[src/rtl/writeback_trap.sv]
// writeback_trap -- writeback stage with trap/interrupt resolution and an
// optional wait-for-interrupt sleep state.
//
// An instruction offered on valid_in is accepted when ready_out is high. One
// cycle later it either retires (register-file write, mret pulse, instret
// increment) or traps (traped pulse, cause/interupt/ecp updated, no write).
// Pending interrupts (irq gated by irq_enable) win over exception_in; among
// interrupt lines the highest set index wins, its cause taken from IRQ_CAUSE.
//
// Optional feature macro: WB_WFI_EN
//   defined   : a retired wfi_in enters SLEEP (ready_out low) and latches
//               next_pc; any irq bit wakes it, trapping to the latched
//               next_pc when irq_enable is high.
//   undefined : wfi_in retires as a no-write nop; ready_out is tied high.
//
// Ports
//   clk, reset            clock, synchronous active-high reset
//   valid_in / ready_out  instruction handshake
//   pc, next_pc           instruction address and its successor
//   alu_data, csr_data,
//   load_data             result sources chosen by write_select
//   write_select          0=ALU, 1=CSR, 2=LOAD, 3=NEXT_PC
//   rd_addr_in            destination register (x0 never written)
//   mret_in, wfi_in       instruction kind flags
//   exception_in/ecause_in synchronous exception and its cause
//   irq, irq_enable       pending interrupt lines, global enable
//   rd_we/rd_addr_out/rd_data  register-file write (rd_we is a pulse)
//   traped                trap pulse; ecause/interupt/ecp hold last trap
//   mret_out              mret retirement pulse
//   instret               retired instruction counter (wraps)
//
// rd_addr_out and rd_data are refreshed on every retirement, including ones
// that do not write (rd=x0 or wfi), and hold otherwise.
module writeback_trap #(
  parameter int                     XLEN      = 32,
  parameter int                     NUM_IRQ   = 3,
  parameter logic [4*NUM_IRQ-1:0]   IRQ_CAUSE = 12'hB73
) (
  input  logic               clk,
  input  logic               reset,
  input  logic               valid_in,
  output logic               ready_out,
  input  logic [XLEN-1:0]    pc,
  input  logic [XLEN-1:0]    next_pc,
  input  logic [XLEN-1:0]    alu_data,
  input  logic [XLEN-1:0]    csr_data,
  input  logic [XLEN-1:0]    load_data,
  input  logic [1:0]         write_select,
  input  logic [4:0]         rd_addr_in,
  input  logic               mret_in,
  input  logic               wfi_in,
  input  logic               exception_in,
  input  logic [3:0]         ecause_in,
  input  logic [NUM_IRQ-1:0] irq,
  input  logic               irq_enable,
  output logic               rd_we,
  output logic [4:0]         rd_addr_out,
  output logic [XLEN-1:0]    rd_data,
  output logic               traped,
  output logic [3:0]         ecause,
  output logic               interupt,
  output logic [XLEN-1:0]    ecp,
  output logic               mret_out,
  output logic [63:0]        instret
);

  localparam logic [1:0] WRITE_SEL_ALU     = 2'd0;
  localparam logic [1:0] WRITE_SEL_CSR     = 2'd1;
  localparam logic [1:0] WRITE_SEL_LOAD    = 2'd2;
  localparam logic [1:0] WRITE_SEL_NEXT_PC = 2'd3;

  logic            int_req_s;
  logic            accept_s;
  logic            trap_s;
  logic            retire_s;
  logic            wake_trap_s;
  logic [3:0]      irq_cause_s;
  logic [XLEN-1:0] wb_data_s;
  logic [XLEN-1:0] wake_pc_s;

  // Accept/trap/retire decode for the instruction on the handshake.
  always_comb begin
    int_req_s = irq_enable && (|irq);
    accept_s  = valid_in && ready_out;
    trap_s    = accept_s && (exception_in || int_req_s);
    retire_s  = accept_s && !(exception_in || int_req_s);
  end

  // Cause of the highest-index pending line; later iterations override earlier.
  always_comb begin
    irq_cause_s = 4'd0;
    for (int i = 0; i < NUM_IRQ; i++) begin
      irq_cause_s = irq[i] ? IRQ_CAUSE[4*i +: 4] : irq_cause_s;
    end
  end

  // Writeback result mux.
  always_comb begin
    wb_data_s = {XLEN{1'b0}};
    case (write_select)
      WRITE_SEL_ALU:     wb_data_s = alu_data;
      WRITE_SEL_CSR:     wb_data_s = csr_data;
      WRITE_SEL_LOAD:    wb_data_s = load_data;
      WRITE_SEL_NEXT_PC: wb_data_s = next_pc;
      default:           wb_data_s = {XLEN{1'b0}};
    endcase
  end

`ifdef WB_WFI_EN
  typedef enum logic [0:0] {RUN = 1'b0, SLEEP = 1'b1} state_t;

  state_t          state_r;
  state_t          state_nxt_s;
  logic [XLEN-1:0] wake_pc_r;

  assign ready_out = (state_r == RUN);
  assign wake_pc_s = wake_pc_r;

  // Sleep FSM next state; a wake traps only when interrupts are enabled.
  always_comb begin
    state_nxt_s = state_r;
    wake_trap_s = 1'b0;
    case (state_r)
      RUN: begin
        if (retire_s && wfi_in) state_nxt_s = SLEEP;
        else                    state_nxt_s = RUN;
      end
      SLEEP: begin
        if (|irq) begin
          state_nxt_s = RUN;
          wake_trap_s = irq_enable;
        end else begin
          state_nxt_s = SLEEP;
        end
      end
      default: state_nxt_s = RUN;
    endcase
  end

  // Sleep FSM state register.
  always_ff @(posedge clk) begin
    if (reset) state_r <= RUN;
    else       state_r <= state_nxt_s;
  end

  // Resume address captured when a wfi retires.
  always_ff @(posedge clk) begin
    if (reset)                      wake_pc_r <= {XLEN{1'b0}};
    else if (retire_s && wfi_in)    wake_pc_r <= next_pc;
    else                            wake_pc_r <= wake_pc_r;
  end
`else
  assign ready_out   = 1'b1;
  assign wake_trap_s = 1'b0;
  assign wake_pc_s   = {XLEN{1'b0}};
`endif

  // Registered outputs; pulses clear every cycle, trap info holds until the next trap.
  always_ff @(posedge clk) begin
    if (reset) begin
      rd_we       <= 1'b0;
      rd_addr_out <= 5'd0;
      rd_data     <= {XLEN{1'b0}};
      traped      <= 1'b0;
      ecause      <= 4'd0;
      interupt    <= 1'b0;
      ecp         <= {XLEN{1'b0}};
      mret_out    <= 1'b0;
      instret     <= 64'd0;
    end else begin
      rd_we    <= 1'b0;
      traped   <= 1'b0;
      mret_out <= 1'b0;
      if (trap_s) begin
        traped   <= 1'b1;
        ecause   <= int_req_s ? irq_cause_s : ecause_in;
        interupt <= int_req_s;
        ecp      <= pc;
      end else if (wake_trap_s) begin
        traped   <= 1'b1;
        ecause   <= irq_cause_s;
        interupt <= 1'b1;
        ecp      <= wake_pc_s;
      end else if (retire_s) begin
        rd_we       <= (rd_addr_in != 5'd0) && !wfi_in;
        rd_addr_out <= rd_addr_in;
        rd_data     <= wb_data_s;
        mret_out    <= mret_in;
        instret     <= instret + 64'd1;
      end else begin
        instret <= instret;
      end
    end
  end

endmodule

[config.mk]
export PLATFORM = ihp-sg13g2
export DESIGN_NAME = writeback_trap
export DESIGN_NICKNAME = d
export VERILOG_FILES = /design/src/rtl/writeback_trap.sv
export SDC_FILE = /design/constraint.sdc
export NUM_CORES = 1
export LEC_CHECK = 0
export BUFFER_PORTS_ARGS = -buffer_cell sg13g2_buf_1
export CAP_MARGIN = 20
export CORE_MARGIN = 20
export CORE_UTILIZATION = 46
export CTS_CLUSTER_DIAMETER = 200
export DETAILED_ROUTE_END_ITERATION = 7
export PLACE_DENSITY_LB_ADDON = 0.12
export REMOVE_ABC_BUFFERS = 1
export SLEW_MARGIN = 20
export SYNTH_ARGS = -nofsm -noshare
export SYNTH_HDL_FRONTEND = slang
export SYNTH_SLANG_ARGS = --single-unit
[constraint.sdc]
create_clock -name clk -period 3.5 [get_ports clk]
set_input_delay 0.525 -clock clk [delete_from_list [all_inputs] [get_ports clk]]
set_output_delay 0.525 -clock clk [all_outputs]
set_load 0.1 [all_outputs]
* Word-level counts from Yosys, hierarchy flattened
Cells that the tools add are included. W data, S select, Z words.
Operators by class: $add $sub $neg 1, eq/ne operators 3, muxes and demuxes 9, bitwise gates (word level) 2, reductions and logical operators 12
Operators with widths (number):
- $pmux W32 S4 | 1
- $add A64 B1 Y64 const B | 1
- $mux W32 | 1
- $mux W4 | 3
- $reduce_or A3 Y1 | 2
- $reduce_bool A5 Y1 | 1
- $eq A2 B2 Y1 const B | 2
- $logic_and A1 B1 Y1 | 4
- $mux W3 | 1
- $eq A2 B1 Y1 const B | 1
- $logic_not A1 Y1 | 2
- $logic_not A2 Y1 | 1
- $mux W1 | 2
- $mux W2 | 1
- $not A1 Y1 | 2
- $reduce_and A2 Y1 | 1
- $logic_or A1 B1 Y1 | 1
Word-level totals: register bits after elaboration 141, input bits 181, word-level logic and storage cells 36

* Logic depth before layout (Yosys ltp)
Gate-level depths: netlist of the first run.
depth after elaboration 7, gate-level depth with buffers 8, depth with buffers taken out 5

* Worst setup path before layout of the first run
No wires, ideal clock.
path type reg-to-reg, start point reg instret[20], end point reg instret[52], setup time 128 ps, arrival 1581 ps, data required time 3372 ps, setup slack 1792 ps, stages on the path, launching flop included 8, buffers on the path 2, period minus slack after synthesis 1708 ps, path through dfrbpq_1 -> nand3_1 -> nor4_2 -> nand4_1 -> buf_4 -> buf_8 -> or3_1 -> a21oi_2
Between the ends: longest elaborated chain between the ends 1
RTL lines:
- start: declaration | RTL line 64 | output logic [63:0] instret
- start signal: assignment | RTL line 189 | instret <= instret + 64'd1;
- start signal: assignment | RTL line 191 | instret <= instret;
- $add A64 B1 Y64 | RTL line 189
Every way passes these cells. A chain may end at the register's enable or synchronous reset.

* Final worst setup path of the first run
start point reg instret[0], end point reg instret[46]
The elaborated chain is that of the path after synthesis.

==> reports/results.tsv, run 1 <==
metric	value	unit
wl	32300	microns
r2r-start	instret[0]	
required	3.73	ns
drive_above_1_share	5.11	%
vdd.ir_drop.worst	2.67	mV
min-delay-start	rd_data[12]	
skew	0.00905	ns
grt_use_total	9.60	%
instances_no_fill	1272	
pre_cts_ws	1.28	ns
clock_latency	0.37	ns
drv_fanout	1	
placed_cells	1210	
max_slew_margin	81.3	%
area_growth	36.3	%
vias	6723	
yosysSeqAreaShare	51.6	%
start_util	47.3	%
fin_crit	1.93	ns
drc	0	
overflow	0	
core	28300	sq um
via_per_inst	5.29	
htree_levels	5	
hpwl	26600	microns
p_leak	724	nW
metal4_length	363	microns
portBuffers	321	
synth_area	13400	sq um
setup_viol	0	
max_freq	518	MHz
clock-root-buffer	buf_8	
ioPinCount	323	
crit_path_end	instret[46]	
ys_types	31	
cts_buffers	49	
maxCapViolations	0	
critPathLaunchType	flop	
reg2reg_slack	1.57	ns
firstDrtPassIters	4	
grt_max_degree	17	
wl_metal3	15300	microns
tightest_slew	0.470	ns
grt_pass1_vias	7087	
grt_first_pass_wirelength	49000	microns
fin_hold_ws	0.293	ns
yosys_warnings	1	
avgSynthCellArea	18.0	sq um
die-width	211	microns
crit_type	flop to flop	
wire_per_inst	25.4	microns
hold_viol	0	
path_max_fanout	8	
ys_ff_latch	141	
finalCritPeriodShare	55.2	%
final_nets	1442	
taps	0	
rsz0062_at_grt	false	
synthCells	745	
setup_tns	0	ns
rr_endpoint	instret[46]	
hold_class	flop to flop	
die_h	211	microns
layout_setup_ws	1.57	ns
wl_metal2	16600	microns
cp-end-kind	flop	
powerDensity	251	nW/um^2
first_iter_violations	287	
ctsResizeCount	0	
dieArea	44300	sq um
grt_antenna_before_repair	0	
antenna_cells	0	
gp_congestion	0.666	
totalPowerFinal	4.58	mW
path_clk_slew	0.03	ns
status	finished with violations	
cts_post_setup_buffers_inserted	0	
r2r.worst_path.cells	7	
placementRows	44	
violations	max-fanout violations	
synth_ff_type	dfrbpq_1	
antenna_left	0	
cp.arrival	2.17	ns
slew_violations	0	
critPathLaunch	instret[0]	
numClockSinks	141	
ctsHoldBuffers	0	
clk_path_buf_depth	3	
cts_tree	built	
-- Yosys cell counts, types with 10 or more instances --
cell type | count | share of area (%)
mux4_1 | 32 | 9.1
nand2_1 | 157 | 8.5
xor2_1 | 15 | 1.6
xnor2_1 | 10 | 1.1
buf_1 | 45 | 2.4
dfrbpq_1 | 141 | 52
buf_2 | 10 | 0.68
a21oi_2 | 13 | 1.4
nand3_1 | 21 | 1.4
o21ai_1 | 36 | 2.4
or3_1 | 39 | 3.7
nor2_1 | 37 | 2.0
nand4_1 | 28 | 2.3
inv_1 | 14 | 0.57
a21oi_1 | 96 | 6.5
-- layout by cell type, fill, tap and decap left out, types with 21 or more instances in the layout --
master,n
buf_1,384
nand2_1,157
tiehi,142
dfrbpq_1,141
a21oi_1,96
or3_1,39
nor2_1,37
o21ai_1,36
buf_8,33
mux4_1,32
nand4_1,28
inv_1,27
nand3_1,21
-- cells by family (layout without fill, tap and decap cells) --
logic type,count (synthesis),after routing,synth area share [%]
xor+xnor,25,25,2.71
buf+inv,74,460,4.50
compound gates,150,150,10.8
simple gates,320,320,20.9
mux,34,34,9.38
other cells,1,142,0.0542
flops,141,141,51.6
-- through the flow --
step,instance area (sq um),util (%)
after floorplan,13900,-
after global placement,16700,59.0
after detailed placement,16700,59.0
after CTS,18200,64.5
after global routing,18200,64.5
final,18200,64.5
-- worst min path at each step --
stage	to	cells past startpoint
3_5_place_dp	ecause[3]	2
2_1_floorplan	ecause[3]	2
4_1_cts	rd_we	2
3_3_place_gp	ecp[30]	2
5_1_grt	rd_we	2
6_report	rd_data[12]	2
-- power breakdown --
group,switching (mW),internal [mW]
clock,0.580,1.36
combinational,0.272,0.112
sequential,0.0130,2.24
-- cell type report --
| type | instances | area, sq um |
|---|---|---|
| clock buffers | 49 | 1500 |
| tie cells | 142 | 1030 |
| flip-flops and latches | 141 | 6910 |
| repair buffers | 384 | 2790 |
| clock inverters | 13 | 70.8 |
| fillers | 1428 | 10000 |
| multi-input cells | 529 | 5860 |
| inverters | 14 | 76.2 |
-- per-layer routing --
metal	up-vias	global-route usage (%)	part of all wire [%]
Metal5	-	0	0
Metal4	0	0	1.1
Metal3	64	16.0	47
Metal2	2994	23.2	51
Metal1	3665	-	-
-- flip-flops by register name, indices dropped and copies added, names as in the netlist, 4 cells and up --
signal / flops
instret: 64
ecp: 32
rd_addr_out: 5
rd_data: 32
ecause: 4
-- worst max-delay path, stage by stage, from the launching register on --
cell,delay [ns]
dfrbpq_1,0.24
nand4_1,0.28
nor4_2,0.33
nand4_1,0.34
buf_1,0.20
buf_1,0.17
or3_1,0.16
a21oi_1,0.08
No activity file was read; power rests on OpenSTA's default activity.
==> run 2, diff against run 1 <==
==> constraint.sdc (replaced) <==
create_clock -name clk -period 1.9 [get_ports clk]
set_input_delay 0.285 -clock clk [delete_from_list [all_inputs] [get_ports clk]]
set_output_delay 0.285 -clock clk [all_outputs]
set_load 0.1 [all_outputs]
==> run 2 against run 1 <==
  * The run still ends with max-fanout violations unresolved
  * Clock-buffer cell count unchanged
  * Largest cell class unchanged
  * Flip-flop and latch count unchanged
  * Critical path type unchanged
  * Sequential power up 84%
  * Utilization up 0.64 points
  * Critical path depth unchanged
  * Die area unchanged
  * Via count up 0.82%
==> reports/results.tsv, run 2 (same netlist as run 1, synthesis figures left out) <==
metric	value	unit	change
status	finished with violations		
violations	max-fanout violations		
metal4_length	519	microns	+43%
grt_pass1_vias	7131		+0.62%
start_util	47.3	%	unchanged
hold_class	input pin to flop		
setup_tns	0	ns	unchanged
wl	33100	microns	+2.7%
busiest_layer	Metal2		
placed_cells	1227		+1.4%
setup_viol	0		unchanged
clock-root-buffer	buf_8		
antenna_left	0		unchanged
via_per_inst	5.26		-0.51%
wl_metal2	17100	microns	+2.9%
gp_congestion	0.664		-0.27%
clk_path_buf_depth	3		unchanged
grt_use_total	9.83	%	+0.23 points
vias	6778		+0.82%
maxCapViolations	0		unchanged
cts_buffers	49		unchanged
die-width	211	microns	unchanged
portBuffers	321		unchanged
hold_viol	0		unchanged
core	28300	sq um	unchanged
tightest_slew	0.480	ns	+0.00955 ns
required	2.14	ns	-1.59 ns
fin_util	65.2	%	+0.64 points
antenna_cells	0		unchanged
max_freq	610	MHz	+18%
use_metal2	23.9	%	+0.70 points
firstDrtPassIters	4		unchanged
cp-end-kind	flop		
wl_metal3	15500	microns	+1.4%
grt_first_pass_wirelength	49800	microns	+1.5%
rsz0062_at_grt	false		
powerDensity	460	nW/um^2	+83%
numClockSinks	141		unchanged
dieArea	44300	sq um	unchanged
metal4_usage	0.0497	%	+0.050 points
overflow	0		unchanged
largest_register	instret		
skew	0.00375	ns	-0.00530 ns
die_h	211	microns	unchanged
final_common_cell	buf_1		
finalCritPeriodShare	86.3	%	+31 points
ctsHoldBuffers	0		unchanged
drv_fanout	1		unchanged
cts_tree	built		
slew_violations	0		unchanged
path_clk_slew	0.03	ns	about the same
ioPinCount	323		unchanged
final_nets	1459		+1.2%
cp.arrival	1.88	ns	-0.29 ns
instances_no_fill	1289		+1.3%
drive_above_1_share	6.05	%	+0.94 points
top_regs	instret (64), ecp (32), rd_data (32)		
grt_max_degree	17		unchanged
path_max_fanout	7		-1
grtUsagemetal3	16.2	%	+0.22 points
htree_levels	5		unchanged
placementRows	44		unchanged
mostFrequentLayoutCells	buf_1 (388), nand2_1 (157), tiehi (142)		
wire_per_inst	25.7	microns	+1.3%
fin_crit	1.64	ns	-0.292 ns
hpwl	27200	microns	+2.2%
max_slew_margin	80.9	%	-0.38 points
largest_reg_flops	64		unchanged
ctsResizeCount	0		unchanged
p_leak	719	nW	-0.77%
crit_type	flop to flop		
grt_antenna_before_repair	0		unchanged
vdd.ir_drop.worst	8.48	mV	+220%
first_iter_violations	294		+2.4%
clock_latency	0.37	ns	about the same
cts_post_setup_buffers_inserted	0		unchanged
taps	0		unchanged
critPathLaunchType	flop		
area_growth	37.7	%	
drc	0		unchanged
## run 2: cell count changes in the layout (fill, tap and decap cells not counted)
cell and delta:
buf_1 +4, buf_2 +10, buf_4 +1, buf_8 +2
## run 2: metal layers
layer / vias up / share of wire (%)
Metal1: 3694 / -
Metal2: 2988 / 52
Metal3: 93 / 47
Metal4: 3 / 1.6
Metal5: - / 0.036
## run 2: critical path, cell delays in order, from the launching register on
cell and delay, ns:
dfrbpq_1 0.23, nand4_1 0.23, nor4_2 0.18, buf_1 0.16, buf_1 0.16, nand3_1 0.28, or3_1 0.21, a21oi_1 0.07
## run 2: final cells by class
| type | instances | area [sq um] |
|---|---|---|
| Fill cell | 1420 | 9840 |
| Inverter | 14 | 76.2 |
| Sequential cell | 141 | 6910 |
| Multi-Input combinational cell | 529 | 5860 |
| Clock buffer | 49 | 1500 |
| Tie cell | 142 | 1030 |
| Clock inverter | 13 | 70.8 |
| Timing Repair Buffer | 401 | 2970 |
## run 2: where the power goes
part / internal, mW / switching [mW]
sequential: 4.12 / 0.0240
clock: 2.51 / 1.09
combinational: 0.215 / 0.506
## run 2: final timing paths
kind | endpoint | start | depth (start not counted) | slack, ns
max | instret[32] | instret[11] | 7 | 0.26
min | mret_out | mret_in | 3 | 0.07
min reg2reg | rd_addr_out[4] | rd_addr_out[4] | 2 | 0.29
max reg2reg | instret[32] | instret[11] | 7 | 0.26
## run 2: metrics by stage
step	cell area (sq um)	setup slack, ns	hold slack, ns	total power, mW
after floorplan	13900	-1.05	0.335	4.63
after global placement	16800	0.302	0.283	4.88
after detailed placement	16800	0.234	0.289	4.89
after CTS	18400	0.253	0.0498	8.51
after global routing	18400	0.0908	0.0495	8.71
final	18400	0.260	0.0687	8.47
